File: src/rtl/day_of_week_engine.sv
// Multi-cycle Gregorian day-of-week engine with a bit-serial mod-400 stage.
// Optional DayOfYear output is enabled by defining DOW_DAY_OF_YEAR_EN.
module day_of_week_engine #(
  parameter int YEAR_W     = 15,
  parameter int WEEK_START = 0
) (
  input  logic              Clk,
  input  logic              nReset,
  input  logic              Start,
  input  logic [6:0]        days,
  input  logic [6:0]        months,
  input  logic [YEAR_W-1:0] years,
  output logic              Busy,
  output logic              Done,
  output logic [2:0]        DayOfWeek,
  output logic              Leap,
`ifdef DOW_DAY_OF_YEAR_EN
  output logic [8:0]        DayOfYear,
  output logic              Error
`else
  output logic              Error
`endif
);

  // | state | meaning
  // | IDLE  | waiting for Start, result outputs held
  // | DIV   | one restoring division bit per cycle, (years-1) mod 400
  // | SUM   | leap flag, month offset, validity and weekday sum
  // | MOD   | reduce sum mod 7, rotate, publish result with Done
  typedef enum logic [1:0] {IDLE, DIV, SUM, MOD} stateType;

  localparam logic [2:0] WeekStart = 3'(WEEK_START);

  stateType          state;
  logic [6:0]        dayReg;
  logic [6:0]        monthReg;
  logic              yearZero;
  logic [YEAR_W-1:0] dividend;
  logic [8:0]        rem;
  logic [5:0]        bitCnt;
  logic [10:0]       sumReg;
  logic              leapReg;
  logic              errReg;
`ifdef DOW_DAY_OF_YEAR_EN
  logic [8:0]        doyReg;
`endif

  logic [9:0]  trial;
  logic [8:0]  remNext;
  logic [9:0]  remPlus1;
  logic [1:0]  c100;
  logic        leapNow;
  logic [8:0]  offsetNow;
  logic [4:0]  monthLen;
  logic        errNow;
  logic [10:0] sumNow;
  logic [2:0]  rawDow;
  logic [2:0]  rotDow;

  // 8 == 1 (mod 7), so summing octal digits preserves the residue.
  function automatic logic [2:0] mod7(input logic [10:0] s);
    logic [4:0] a;
    logic [3:0] b;
    a = 5'(s[2:0]) + 5'(s[5:3]) + 5'(s[8:6]) + 5'(s[10:9]);
    b = 4'(a[2:0]) + 4'(a[4:3]);
    return (b >= 4'd7) ? 3'(b - 4'd7) : b[2:0];
  endfunction

  always_comb begin
    trial   = {rem, dividend[YEAR_W-1]};
    remNext = (trial >= 10'd400) ? 9'(trial - 10'd400) : trial[8:0];
  end

  always_comb begin
    c100 = 2'd0;
    if (rem >= 9'd300)      c100 = 2'd3;
    else if (rem >= 9'd200) c100 = 2'd2;
    else if (rem >= 9'd100) c100 = 2'd1;

    remPlus1 = 10'(rem) + 10'd1;
    leapNow  = (remPlus1 == 10'd400) ||
               ((remPlus1[1:0] == 2'b00) && (remPlus1 != 10'd100) &&
                (remPlus1 != 10'd200) && (remPlus1 != 10'd300));

    offsetNow = 9'd0;
    monthLen  = 5'd0;
    case (monthReg)
      7'd1:  begin offsetNow = 9'd0;   monthLen = 5'd31; end
      7'd2:  begin offsetNow = 9'd31;  monthLen = leapNow ? 5'd29 : 5'd28; end
      7'd3:  begin offsetNow = 9'd59;  monthLen = 5'd31; end
      7'd4:  begin offsetNow = 9'd90;  monthLen = 5'd30; end
      7'd5:  begin offsetNow = 9'd120; monthLen = 5'd31; end
      7'd6:  begin offsetNow = 9'd151; monthLen = 5'd30; end
      7'd7:  begin offsetNow = 9'd181; monthLen = 5'd31; end
      7'd8:  begin offsetNow = 9'd212; monthLen = 5'd31; end
      7'd9:  begin offsetNow = 9'd243; monthLen = 5'd30; end
      7'd10: begin offsetNow = 9'd273; monthLen = 5'd31; end
      7'd11: begin offsetNow = 9'd304; monthLen = 5'd30; end
      7'd12: begin offsetNow = 9'd334; monthLen = 5'd31; end
      default: begin offsetNow = 9'd0; monthLen = 5'd0; end
    endcase
    if (leapNow && (monthReg > 7'd2) && (monthReg <= 7'd12))
      offsetNow = offsetNow + 9'd1;

    errNow = yearZero || (monthReg == 7'd0) || (monthReg > 7'd12) ||
             (dayReg == 7'd0) || (dayReg > 7'(monthLen));

    // 365 == 1 (mod 7): the whole-year term contributes r itself.
    sumNow = 11'(dayReg) + 11'(offsetNow) + 11'(rem) + 11'(rem >> 2) - 11'(c100);
  end

  always_comb begin
    rawDow = mod7(sumReg);
    rotDow = (rawDow >= WeekStart) ? (rawDow - WeekStart)
                                   : (rawDow + 3'd7 - WeekStart);
  end

  always_ff @(posedge Clk) begin
    if (!nReset) begin
      state     <= IDLE;
      Busy      <= 1'b0;
      Done      <= 1'b0;
      DayOfWeek <= 3'd0;
      Leap      <= 1'b0;
      Error     <= 1'b0;
      dayReg    <= 7'd0;
      monthReg  <= 7'd0;
      yearZero  <= 1'b0;
      dividend  <= '0;
      rem       <= 9'd0;
      bitCnt    <= 6'd0;
      sumReg    <= 11'd0;
      leapReg   <= 1'b0;
      errReg    <= 1'b0;
`ifdef DOW_DAY_OF_YEAR_EN
      doyReg    <= 9'd0;
      DayOfYear <= 9'd0;
`endif
    end else begin
      Done <= 1'b0;
      case (state)
        IDLE: begin
          if (Start) begin
            dayReg   <= days;
            monthReg <= months;
            yearZero <= (years == '0);
            dividend <= years - YEAR_W'(1);
            rem      <= 9'd0;
            bitCnt   <= 6'(YEAR_W);
            Busy     <= 1'b1;
            state    <= DIV;
          end
        end
        DIV: begin
          rem      <= remNext;
          dividend <= dividend << 1;
          bitCnt   <= bitCnt - 6'd1;
          if (bitCnt == 6'd1) state <= SUM;
        end
        SUM: begin
          sumReg  <= sumNow;
          leapReg <= leapNow;
          errReg  <= errNow;
`ifdef DOW_DAY_OF_YEAR_EN
          doyReg  <= offsetNow + 9'(dayReg);
`endif
          state   <= MOD;
        end
        MOD: begin
          Done      <= 1'b1;
          Busy      <= 1'b0;
          Leap      <= leapReg;
          Error     <= errReg;
          DayOfWeek <= errReg ? 3'd7 : rotDow;
`ifdef DOW_DAY_OF_YEAR_EN
          DayOfYear <= errReg ? 9'd0 : doyReg;
`endif
          state     <= IDLE;
        end
        default: state <= IDLE;
      endcase
    end
  end

endmodule
File: config.mk
export PLATFORM = asap7
export DESIGN_NAME = day_of_week_engine
export DESIGN_NICKNAME = d
export VERILOG_FILES = /design/src/rtl/day_of_week_engine.sv
export SDC_FILE = /design/constraint.sdc
export NUM_CORES = 1
export LEC_CHECK = 0
export ABC_AREA = 1
export BUFFER_PORTS_ARGS = -buffer_cell BUFx2_ASAP7_75t_R
export CAP_MARGIN = 10
export CORE_ASPECT_RATIO = 0.75
export CORE_MARGIN = 2
export CORE_UTILIZATION = 62
export CORNER = WC
export CTS_BUF_LIST = BUFx8_ASAP7_75t_R
export DETAILED_ROUTE_END_ITERATION = 8
export GPL_ROUTABILITY_DRIVEN = 1
export PLACE_DENSITY = 0.81
export SYNTH_ARGS = -nofsm -noshare
export SYNTH_HDL_FRONTEND = slang
export SYNTH_SLANG_ARGS = --single-unit
File: constraint.sdc
# times in ps, capacitances in fF
create_clock -name Clk -period 1409 [get_ports Clk]
set_clock_uncertainty 20 [all_clocks]
set_input_delay 140.9 -clock Clk [delete_from_list [all_inputs] [get_ports Clk]]
set_output_delay 140.9 -clock Clk [all_outputs]
set_load 1 [all_outputs]
==> results.txt, run 1 <==
The run finished with clean final reports. The slew at the pin with the worst max-slew slack is 228 ps. The most frequent cell on the critical path was FAx1_ASAP7_75t_R. Worst slew margin relative to its limit: 28.6%. Input and output buffers added on the ports amount to 38. In this run the cell area of the synthesized design comes to 75.6 sq um.

The total wire length after detailed routing was 1340 microns. Walking the worst path, the cells encountered are AND3x1 -> NOR2x1 -> AO21x1 -> FAx1 -> FAx1 -> FAx1 -> INVx1 -> NOR2x2 -> FAx1 -> INVx1 -> AO21x1 -> AND3x1 -> AO21x1 -> INVx1 -> OAI21x1 -> AOI21x1 -> XOR2x1 -> AOI21x1. The clock latency of the later-clocked register in the worst-skew pair is 76 ps, and the remaining antenna violation count is 0. The clock passes through at most 2 buffers. Dividing the synthesized area by the synthesized cell count gives 0.117 sq um. The area inside the core boundary came out at 116 sq um. For the residual DRC count, the log shows 0. The cell chosen for the clock root was BUFx8_ASAP7_75t_R. In the global route stage, M3 resource usage came out at 14.2%. Most repeated cell in the gate-level netlist after synthesis: INVx1_ASAP7_75t_R. The net total in the final layout was 710; the number of placed instances with taps included was 712. The worst stage delay on the critical path came out at 140 ps.

For the data arrival time of the critical path, the log shows 1099 ps. Of all flip-flops after synthesis, the portion carrying an async set or reset was 0%. The number of nets handed over by synthesis was 699. Summed over all instances, the cell type with the most area after synthesis is DFFHQNx1_ASAP7_75t_R.

The tools report the kind of end point of the critical path as a register. Maximum achievable frequency: 936 MHz. The clock period minus final worst setup slack is 1069 ps, and the first-pass iteration count of the detailed router is 4. 39 I/O pins were placed. The required time of the critical path is 1439 ps. STA classifies the critical path startpoint as a register. In this run the worst hold path is classified as register to register. The first global-routing pass estimated 2250 microns of wire. Measured in cells, the most critical reg-to-reg path has a length of 18.

The die covers 227 sq um. The final critical path takes up 75.8% of the cycle. The ratio of cells with drive above 1 in the final layout came out at 27.0%. In this design, the largest share of critical-path delay is due to adder cells.

Routed wire length per instance: 1.84 microns. Critical setup path kind: register to register. The number of hold buffers added after CTS was 0.

Detailed placement ended at an HPWL of 1080 microns. Once the floorplan was initialized, standard cells occupied 64.9% of the core. Synthesis produced 644 cells. The via count of the first global-routing pass is 4900.

The layout overhead on the synthesized area was 5.46%. TritonCTS buffer count: 9. Die height: 13.6 microns. The run gives 0.941 uW as the cell leakage power. The most congested layer reported by global routing is M2.

Sorting the synthesized cells by area gives the leading types as DFFHQNx1_ASAP7_75t_R (26%), AOI21x1_ASAP7_75t_R (7.1%), NAND2x1_ASAP7_75t_R (6.4%). By count the netlist is led by INVx1_ASAP7_75t_R (106), DFFHQNx1_ASAP7_75t_R (67), NAND2x1_ASAP7_75t_R (55). The setup slack on the worst flop-to-flop path was 340 ps. Across all hold checks on the routed design, the worst slack comes to 71.2 ps. The clock tree synthesis step divided the H-tree into 3 levels. Dividing the detail-routed via count by the number of cells gives 7.00.

The synthesized netlist contains 39 unique library cells. In this run the power density over the cells is 2220 nW/um^2. TritonCTS built the clock tree.

The total overflow left after global routing is 0. Adding up every negative setup slack in the final design gives 0 ps. The number of gates resized after cts is 0, and the via count of the routed design is 5099.

Most instantiated flip-flop cell in the synthesis netlist: DFFHQNx1_ASAP7_75t_R. The tree built by TritonCTS fans out to 67 sinks. The slowest stage of the critical path is the DFFHQNx1_ASAP7_75t_R cell. The global-route M2 utilization was 17.2%; the share of the synthesized area in the top cell type was 25.9%. The number of hold-slack violations in the final timing report was 0; the post-CTS clock slew at the launch and capture registers of the worst setup and hold paths was 22 ps. Final count of negative-setup-slack endpoints: 0.

In this run the worst path has a maximum fanout of 11. The die is 16.7 microns wide. The number of antenna repair diodes is 0, and the all-layer global routing usage is 7.34%. The congestion estimate from routability-driven global placement came to 0.637. The number of max-slew violations in the final report is 0. After the flow finishes, the layout carries non-filler instances totaling 728.

Entering global routing, the biggest net connects 45 pins. The logs give 2.73% for the M4 demand-to-capacity share in global routing and 0 for the max capacitance violation total. The logs give 1 for the number of warnings reported in the yosys synthesis log and 0.000751 V for the maximum VDD drop. The number of gates on the worst path with buffers counted came out at 18. Worst hold path cell count: 1. The post-CTS setup repair buffer count is 0, and the number of DRC markers in iteration 0 is 133. The floorplan row count was 34.

Count of buffer and inverter cells on the critical path: 3. Setup repair after global routing left no endpoint under its margin. In this run, synthesis produced a sequential element count of 67. Sequential cells were found to cover 25.9% of the synthesized design area.
[routing by layer]
layer / share of wire [%] / vias up / routed length, microns
M6: 0.15 / 0 / 2
M3: 46 / 253 / 620
M7: 0 / - / 0
M5: 2.7 / 2 / 36
M2: 41 / 2761 / 543
M1: - / 2048 / -
M4: 10 / 35 / 134
[worst paths after layout]
kind | start | to
setup / recovery | rem[3] | sumReg[9]
setup reg to reg | rem[3] | sumReg[9]
hold reg to reg | sumReg[2] | sumReg[2]
hold / removal | sumReg[2] | sumReg[2]
[flip-flops by register name (all words and copies together), names as in the netlist, 2 cells and up]
| signal | flops |
|---|---|
| state | 2 |
| sumReg | 11 |
| dayReg | 7 |
| bitCnt | 6 |
| dividend | 15 |
| rem | 9 |
| monthReg | 7 |
| DayOfWeek | 3 |
[metrics by stage]
step           total power (uW)  utilization, %  area, sq um  worst slack (ps)
4_1_cts                     177            68.4         79.7               333
3_5_place_dp                138            66.3         77.3               343
3_3_place_gp                137            66.3         77.3               373
6_report                    177            68.4         79.7               340
5_1_grt                     183            68.4         79.7               285
2_1_floorplan               132               -         75.6               416
[worst reg2reg max path, stage by stage (launching register included)]
cell,delay (ps)
DFFHQNx1_ASAP7_75t_R,140
AND3x1_ASAP7_75t_R,74
NOR2x1_ASAP7_75t_R,33
AO21x1_ASAP7_75t_R,71
FAx1_ASAP7_75t_R,107
FAx1_ASAP7_75t_R,103
FAx1_ASAP7_75t_R,140
INVx1_ASAP7_75t_R,41
NOR2x2_ASAP7_75t_R,31
FAx1_ASAP7_75t_R,37
INVx1_ASAP7_75t_R,32
AO21x1_ASAP7_75t_R,42
AND3x1_ASAP7_75t_R,29
AO21x1_ASAP7_75t_R,33
INVx1_ASAP7_75t_R,23
OAI21x1_ASAP7_75t_R,19
AOI21x1_ASAP7_75t_R,25
XOR2x1_ASAP7_75t_R,26
AOI21x1_ASAP7_75t_R,19
[final cells by class]
class                           count  area (sq um)
Multi-Input combinational cell    425          47.7
Fill cell                         619          36.8
Sequential cell                    67          19.5
Inverter                          112          5.15
Timing Repair Buffer               40          2.92
Clock buffer                       12          2.10
Tap cell                           68          1.98
Clock inverter                      4         0.292
[report_power, final]
part           total [uW]  internal [uW]  switching [uW]
Sequential           56.7           51.7            4.85
Clock                39.9           23.4            16.5
Combinational        80.1           37.4            42.0
[logic make-up (layout without fill, tap and decap cells)]
family          Yosys count  after routing  synth area share (%)
fa+ha+maj                23             23                  6.21
simple gates            185            185                  23.7
flops                    67             67                  25.9
buf+inv                 152            168                  11.0
compound gates          184            184                  26.2
xor+xnor                 33             33                  7.04
[layout by cell type, fill, tap and decap left out, types with 2 or more instances in the layout]
cell / n
AND2x2_ASAP7_75t_R: 29
AND3x1_ASAP7_75t_R: 18
AO21x1_ASAP7_75t_R: 48
AO221x1_ASAP7_75t_R: 2
AO22x1_ASAP7_75t_R: 6
AO32x1_ASAP7_75t_R: 14
AOI21x1_ASAP7_75t_R: 46
BUFx2_ASAP7_75t_R: 40
BUFx8_ASAP7_75t_R: 12
DFFHQNx1_ASAP7_75t_R: 67
FAx1_ASAP7_75t_R: 23
INVx1_ASAP7_75t_R: 106
INVx2_ASAP7_75t_R: 3
INVx3_ASAP7_75t_R: 3
INVx4_ASAP7_75t_R: 3
NAND2x1_ASAP7_75t_R: 55
NAND2x2_ASAP7_75t_R: 2
NAND3x1_ASAP7_75t_R: 10
NOR2x1_ASAP7_75t_R: 46
NOR3x1_ASAP7_75t_R: 4
OA211x2_ASAP7_75t_R: 12
OA21x2_ASAP7_75t_R: 36
OAI21x1_ASAP7_75t_R: 19
OR2x2_ASAP7_75t_R: 2
OR3x1_ASAP7_75t_R: 11
OR4x1_ASAP7_75t_R: 2
XNOR2x2_ASAP7_75t_R: 11
XOR2x1_ASAP7_75t_R: 2
XOR2x2_ASAP7_75t_R: 20
Power figures use the tool's default switching activity.
==> run 2, diff against run 1 <==
- ABC_AREA: 1 -> 0
- clock period: 1409 -> 1010 ps (I/O delays scaled with it)
==> run 2 against run 1 <==
Design area shrank 2.5%. Setup slack worse by 340 ps. Sequential power is 38% higher. Clock-buffer cell count down 3. Global-route usage fell by 0.16 points. Worst hold slack worse by 18 ps. Sequential share of layout area rose by 0.63 points. Combinational power is 36% higher. Via count fell by 0.82%. Highest routed layer is now M5.
==> results.txt, run 2 <==
The first-pass iteration count of the detailed router is 4 (unchanged), and the HPWL reported at the end of detailed placement is 1020 microns (-5.3%). The count of input and output buffers is 38 (unchanged), and the net total in the final layout is 655 (-7.7%). The most repeated cell in the gate-level netlist after synthesis is DFFHQNx1_ASAP7_75t_R.

The I/O pin total is 39 (unchanged). The run gives 3.20 ps (-337 ps) as the setup slack after layout. In this run the worst hold path is classified as input port to register. Area of the die: 221 sq um (-2.5%).

The run gives 0.612 (-4.0%) as the weighted congestion reported at the end of routability-driven placement. The tools report the max capacitance violation total as 0 (unchanged). The critical hold path startpoint is months[5].

STA classifies the critical path endpoint as a register. For the number of distinct library cells after synthesis, the log shows 40 (+2.6%). The tools report the residual DRC count as 0 (unchanged). Start of the worst register-to-register path: rem[3]. Setup repair after global routing could not meet its margin everywhere. The global-route wire length before repair was 2160 microns (-4.2%).

For the worst slew margin relative to its limit, the log shows 29.5% (+0.93 points). The largest individual stage delay along the critical path comes from the cell DFFHQNx1_ASAP7_75t_R. The via-per-instance ratio is 7.51 (+7.3%). The setup path with the least slack is of type register to register. The wire length on M3 was 630 microns (+1.6%); the post-CTS clock slew at the launch and capture registers of the worst setup and hold paths was 24 ps (+2 ps). The most frequent standard cell in the layout excluding fill and tap cells is DFFHQNx1_ASAP7_75t_R.

The routed length on M4 is 131 microns (-2.2%), and the M4 demand-to-capacity share in global routing is 2.73% (+0.0050 points). The run gives 0 (unchanged) as the total overflow reported by the global router. For the floorplan row count, the log shows 34 (unchanged). The largest registers in the layout are dividend x15, sumReg x11, rem x9. The via count of the routed design was 5057 (-0.82%); the count of buffer and inverter cells on the critical path was 3 (unchanged).

The number of flip-flops in the largest register came out at 15 (unchanged). Summed over all instances, the cell type with the most area after synthesis is DFFHQNx1_ASAP7_75t_R. The routed wire length per instance was 1.97 microns (+7.4%). The global-route M2 utilization is 16.7% (-0.43 points), and the cell leakage power is 0.944 uW (+0.29%). The critical path launch point type is a register. Clock period minus final worst setup slack: 1007 ps (-61.7 ps). The proportion of synthesized chip area in sequential cells was 26.8% (+0.90 points). The number of levels the H-tree was split into is 3 (unchanged), and the power per cell area is 3090 nW/um^2 (+39%). More flip-flops sit in one register than any other, and that register is dividend. The critical path starts at rem[3]. The slew at the pin with the worst max-slew slack was 225 ps (-2.98 ps). The post-synthesis cell area was 73.0 sq um (-3.4%); the worst stage delay on the critical path was 87 ps (-53 ps).

The run gives 993 MHz (+6.1%) as the maximum achievable frequency. The global routing M3 resource utilization was 13.7% (-0.53 points). The signal on the critical path passes through BUFx6f -> BUFx2 -> OR2x2 -> OA21x2 -> OR4x1 -> NAND2x1 -> NOR2x1 -> AND2x2 -> XOR2x2 -> FAx1 -> INVx1 -> FAx1 -> MAJx2 -> MAJx2 -> AO221x1 -> AND2x2 -> OR4x1 -> OA211x2 -> AND4x1 -> OR3x1.

The flow ran to the end, and the final reports show no timing, DRC or antenna violations. For the number of warnings reported in the yosys synthesis log, the log shows 1 (unchanged). The family of cells with the greatest summed delay on the critical path is simple AND/OR/NAND/NOR gates. Most instantiated flip-flop cell in the synthesis netlist: DFFHQNx1_ASAP7_75t_R.

The remaining antenna violation count was 0 (unchanged). The area inside the core boundary came out at 115 sq um (-1.7%). The count of mapped cells out of synthesis was 584 (-9.3%); the clock latency of the later-clocked register in the worst-skew pair was 77 ps (about the same). The run gives 1330 microns (-0.75%) as the total wire length after detailed routing. The tools report the total number of clock tree sinks as 67 (unchanged). TritonCTS built the clock tree. Via count of the first global-routing pass: 4588 (-6.4%).

The number of antenna repair diodes came out at 0 (unchanged). In the layout the commonest cells are DFFHQNx1_ASAP7_75t_R (67), BUFx2_ASAP7_75t_R (66), INVx1_ASAP7_75t_R (52), NAND2x1_ASAP7_75t_R (46), OA211x2_ASAP7_75t_R (39). The tools report the effective utilization at floorplan as 63.8% (-1.1 points). The die height was 13.4 microns (-1.2%).

M2 is the most crowded layer. The commonest cells after synthesis are DFFHQNx1_ASAP7_75t_R (67), BUFx2_ASAP7_75t_R (58), INVx1_ASAP7_75t_R (53). Ranked by total cell area, the synthesized netlist is headed by DFFHQNx1_ASAP7_75t_R (27%), FAx1_ASAP7_75t_R (6.4%), OA211x2_ASAP7_75t_R (6.2%). The length of routed wiring on M2 is 537 microns (-1.1%), and the TritonCTS buffer count is 9 (unchanged). The post-synthesis area per instance was 0.125 sq um (+6.6%). For the number of DRC markers in iteration 0, the log shows 147 (+11%).

The worst setup slack before clock tree synthesis is -18.4 ps (-361 ps), and the number of hold-slack violations in the final timing report is 0 (unchanged). The setup TNS was 0 ps (unchanged); the share of synthesized flip-flops with an asynchronous set or reset was 0% (unchanged). The part of the cycle the worst path needs is 99.7% (+24 points), and the ratio of cells with drive above 1 in the final layout is 43.0% (+16 points).

The tools report the final count of negative-setup-slack endpoints as 0 (unchanged). The register bit count reported by yosys works out to 67 (unchanged). The tools report the all-layer global routing usage as 7.19% (-0.16 points).

The number of max-slew violations in the final report was 0 (unchanged); the chip width was 16.5 microns (-1.3%). The run gives 1061 ps (-379 ps) as the required time of the critical path. The largest driver fanout on the critical path was 4 (-7); the post-synthesis net count was 639 (-8.6%). Maximum buffer depth of the clock tree: 2 (unchanged).

Data arrival time of the critical path: 1057 ps (-41 ps). The largest net degree at the start of global routing came out at 50 (+11%). The tree is rooted in a BUFx8_ASAP7_75t_R.

The maximum VDD drop was 0.00100 V (+34%); the layout overhead on the synthesized area was 6.41%. The share of the synthesized area in the top cell type works out to 26.8% (+0.90 points).
-- run 2: cell count changes after synthesis, moves of 10 or more --
cell                 change
XNOR2x2_ASAP7_75t_R     +13
OA222x2_ASAP7_75t_R     +11
OR3x1_ASAP7_75t_R       +12
AO21x1_ASAP7_75t_R      -21
OAI21x1_ASAP7_75t_R     -11
NOR2x1_ASAP7_75t_R      -19
OA21x2_ASAP7_75t_R      -10
AO32x1_ASAP7_75t_R      -13
INVx1_ASAP7_75t_R       -53
AOI21x1_ASAP7_75t_R     -35
OR2x2_ASAP7_75t_R       +14
OA211x2_ASAP7_75t_R     +27
BUFx2_ASAP7_75t_R       +24
-- run 2: power breakdown --
| part | switching, uW | internal [uW] | total (uW) |
|---|---|---|---|
| clock network | 26.0 | 26.6 | 52.6 |
| registers | 6.34 | 71.5 | 78.0 |
| logic | 50.8 | 57.6 | 109 |
| total | 83.1 | 156 | 240 |
-- run 2: repair_timing --
action / in CTS / in global routing
hold buffers: 0 / 0
setup endpoints to repair: 1 / 1
setup buffers: 3 / 6
pin swaps: 4 / 13
resized for setup: 0 / 1
hold endpoints to repair: 0 / 0
-- run 2: kinds of logic (layout without fill, tap and decap cells) --
family | count (synthesis) | after routing | share of synthesized area, %
buffers and inverters | 122 | 143 | 10.4
xor gates and xnor gates | 42 | 42 | 9.25
AOI/OAI and AO/OA | 145 | 145 | 23.6
DFF | 67 | 67 | 26.8
and+or+nand+nor | 178 | 178 | 22.3
adders and majority gates | 30 | 30 | 7.69
-- run 2: per-stage QoR --
step / std cells / utilization [%] / hold slack, ps / power (uW) / cell area [sq um]
2_1_floorplan: 584 / - / 74.8 / 179 / 73.0
3_3_place_gp: 648 / 65.2 / 78.7 / 185 / 74.6
3_5_place_dp: 648 / 65.2 / 80.7 / 187 / 74.6
4_1_cts: 667 / 67.5 / 52.4 / 238 / 77.2
5_1_grt: 673 / 67.9 / 49.4 / 248 / 77.7
6_report: 673 / 67.9 / 53.5 / 240 / 77.7
-- run 2: layout make-up --
class                   instances  area [sq um]
multi-input cells             395          45.9
fillers                       571          36.8
flip-flops and latches         67          19.5
repair buffers                 71          5.37
inverters                      56          2.54
well taps                      68          1.98
clock buffers                   9          1.57
clock inverters                 7         0.831
-- run 2: layer usage --
layer / vias to the layer above / share of wire [%]
M5: 0 / 2.2
M6: 0 / 0
M1: 1967 / -
M3: 289 / 47
M7: - / 0
M4: 27 / 9.9
M2: 2774 / 40
-- run 2: worst paths after layout --
kind | cells after the start | slack [ps] | endpoint
min | 2 | 53 | monthReg[5]
max reg2reg | 20 | 3 | sumReg[9]
max | 20 | 3 | sumReg[9]
min reg2reg | 2 | 82 | sumReg[6]
==> run 3, diff against run 2 <==
- RECOVER_POWER: not set -> 50
==> run 3 against run 2 <==
Design area is essentially flat. Critical path depth is the same. Flip-flop and latch count is the same. Total power is essentially flat. Combinational power is essentially flat. Via count is the same. Final cell count is the same. Setup slack is the same. Global-route usage is the same. Critical path type unchanged. Highest routed layer unchanged.
==> results.txt, run 3 (same netlist as run 2, synthesis figures left out) <==
The flow ran to the end, and the final reports show no timing, DRC or antenna violations. The via-per-instance ratio is 7.51 (unchanged), and the count of input and output buffers is 38 (unchanged). The path type of the worst min-delay path was input port to register. For the number of max-slew violations in the final report, the log shows 0 (unchanged).

The clock latency of the later-clocked register in the worst-skew pair was 77 ps (about the same). The tools report the start of the worst register-to-register path as rem[3]. The run gives 3 (unchanged) as the number of levels the H-tree was split into.

In this run the worst setup path begins at rem[3]. The die height is 13.4 microns (unchanged), and the data arrival time of the critical path is 1057 ps (about the same). The critical hold path startpoint was months[5]. The run gives 0.612 (unchanged) as the weighted congestion reported at the end of routability-driven placement. The slew at the pin with the worst max-slew slack was 257 ps (+31.1 ps); the maximum VDD drop was 0.00100 V (-0.24%). The part of the cycle the worst path needs was 99.7% (unchanged).

The critical path launch point type is a register. The I/O pin total was 39 (unchanged); the power per cell area was 3090 nW/um^2 (about the same). Critical setup path kind: register to register. The post-CTS clock slew at the launch and capture registers of the worst setup and hold paths works out to 24 ps (about the same). Internal power summed over all cells: 156 uW (about the same). Largest register by flop count: dividend.

The number of hold-slack violations in the final timing report is 0 (unchanged), and the ratio of cells with drive above 1 in the final layout is 43.0% (unchanged). The first-pass iteration count of the detailed router is 4 (unchanged), and the layout overhead on the synthesized area is 6.39% (about the same). For the clock group share of total power, the log shows 21.9% (about the same). The area inside the core boundary came out at 115 sq um (unchanged).

The tools report the number of filler cells placed in the layout as 572 (+0.18%). The logs give 1061 ps (about the same) for the required time of the critical path and 673 (unchanged) for the number of standard cells in the layout, taps in and fillers out. The largest driver fanout on the critical path was 4 (unchanged).

The chip width was 16.5 microns (unchanged). Max capacitance violation total: 0 (unchanged). For the largest net degree at the start of global routing, the log shows 50 (unchanged). The setup slack after layout is 3.20 ps (unchanged). The tools report the final count of negative-setup-slack endpoints as 0 (unchanged). The routed wire length per instance was 1.97 microns (unchanged). The relative contribution of combinational cells to total power was 45.5% (about the same); the number of flip-flops in the largest register was 15 (unchanged). The number of antenna repair diodes came out at 0 (unchanged).

The maximum buffer depth of the clock tree is 2 (unchanged). The TritonCTS buffer count was 9 (unchanged). The run gives 655 (unchanged) as the net total in the final layout. Effective utilization at floorplan: 63.8% (unchanged). The HPWL reported at the end of detailed placement was 1020 microns (unchanged).

The total wire length after detailed routing was 1330 microns (unchanged). For the remaining antenna violation count, the log shows 0 (unchanged). The tools report the via count of the routed design as 5057 (unchanged). Total placed instance area: 74.6 sq um (unchanged). The global-route wire length before repair is 2160 microns (unchanged), and the floorplan row count is 34 (unchanged).

The logs give 32.5% (about the same) for the fraction of power consumed by sequential logic and 0.943 uW (about the same) for the cell leakage power. The switching share of power works out to 34.7% (about the same). The logs give 221 sq um (unchanged) for the area of the die and 19.8% (-9.7 points) for the worst slew margin relative to its limit.

The run gives 4588 (unchanged) as the via count of the first global-routing pass. The tools report the cell chosen for the clock root as BUFx8_ASAP7_75t_R. The logs give 147 (unchanged) for the number of DRC markers in iteration 0 and 83.1 uW (about the same) for the net switching power.

TritonCTS built the clock tree. For the total overflow reported by the global router, the log shows 0 (unchanged). The library cells used most frequently in the layout, excluding fill and tap cells, are DFFHQNx1_ASAP7_75t_R (67), BUFx2_ASAP7_75t_R (67), INVx1_ASAP7_75t_R (52), NAND2x1_ASAP7_75t_R (46), OA211x2_ASAP7_75t_R (39). The kind of end point of the critical path was a register. The worst setup slack before clock tree synthesis was -18.4 ps (unchanged). Setup repair after global routing could not meet its margin everywhere.

The run gives 648 (unchanged) as the number of placed instances with taps included. The final hold slack is 53.5 ps (unchanged). The logs give 0 (unchanged) for the residual DRC count and 77.7 sq um (about the same) for the final design area excluding fillers. The largest registers in the layout are dividend x15, sumReg x11, rem x9. The clock period minus final worst setup slack is 1007 ps (unchanged), and the total number of clock tree sinks is 67 (unchanged). The all-layer global routing usage is 7.19% (unchanged). Total power: 240 uW (about the same).

The maximum achievable frequency is 993 MHz (unchanged).
==> run 3: changes by cell type in the layout (fill, tap and decap cells not counted) <==
cell	previous run	this run
BUFx2_ASAP7_75t_R	66	67
BUFx3_ASAP7_75t_R	3	2
==> run 3: worst max-delay path: stages, from the launching register on <==
cell and delay, ps:
DFFHQNx1_ASAP7_75t_R 87, BUFx6f_ASAP7_75t_R 37, BUFx2_ASAP7_75t_R 32, OR2x2_ASAP7_75t_R 36
OA21x2_ASAP7_75t_R 37, OR4x1_ASAP7_75t_R 67, NAND2x1_ASAP7_75t_R 28, NOR2x1_ASAP7_75t_R 25
AND2x2_ASAP7_75t_R 37, XOR2x2_ASAP7_75t_R 44, FAx1_ASAP7_75t_R 86, INVx1_ASAP7_75t_R 41
FAx1_ASAP7_75t_R 49, MAJx2_ASAP7_75t_R 61, MAJx2_ASAP7_75t_R 44, AO221x1_ASAP7_75t_R 48
AND2x2_ASAP7_75t_R 32, OR4x1_ASAP7_75t_R 56, OA211x2_ASAP7_75t_R 60, AND4x1_ASAP7_75t_R 30
OR3x1_ASAP7_75t_R 41
==> run 3: per-layer routing <==
metal  vias to the layer above  wire length (microns)  track usage, %
M4                          27                    131            2.73
M6                           0                      0               0
M2                        2774                    537            16.7
M5                           0                     29            1.77
M3                         289                    630            13.7
M7                           -                      0               0
M1                        1967                      -               -
==> run 3: worst paths after layout <==
kind / to / slack (ps) / cells after the start
hold / removal: monthReg[5] / 53 / 2
setup reg to reg: sumReg[9] / 3 / 20
hold reg to reg: sumReg[6] / 82 / 2
setup / recovery: sumReg[9] / 3 / 20
==> run 3: layout make-up <==
type	count	area, sq um	share of cell area (%)
Multi-Input combinational cell	395	45.9	59.0
Clock buffer	9	1.57	2.03
Tap cell	68	1.98	2.55
Timing Repair Buffer	71	5.35	6.89
Inverter	56	2.54	3.27
Clock inverter	7	0.831	1.07
Sequential cell	67	19.5	25.2
==> run 3: through the flow <==
stage                     setup TNS (ps)  util (%)
after global placement            -0.228      65.2
after global routing               -16.6      67.8
after detailed placement           -18.4      65.2
after CTS                              0      67.5
final                                  0      67.8
after floorplan                    -40.6         -
==> run 3: what timing repair did <==
| action | in CTS | in global routing |
|---|---|---|
| setup buffers | 3 | 6 |
| gates cloned | 0 | 0 |
| setup endpoints to repair | 1 | 1 |
| pin swaps | 4 | 13 |
| resized for setup | 0 | 1 |
| hold buffers | 0 | 0 |
==> run 3: power by group through the flow <==
| stage | registers, uW | clock network (uW) | logic [uW] |
|---|---|---|---|
| 5_1_grt | 78.5 | 54.9 | 114 |
| 3_3_place_gp | 79.9 | 0 | 105 |
| 2_1_floorplan | 77.7 | 0 | 102 |
| 4_1_cts | 78.0 | 52.8 | 108 |
| 6_report | 78.0 | 52.6 | 109 |
| 3_5_place_dp | 80.0 | 0 | 107 |
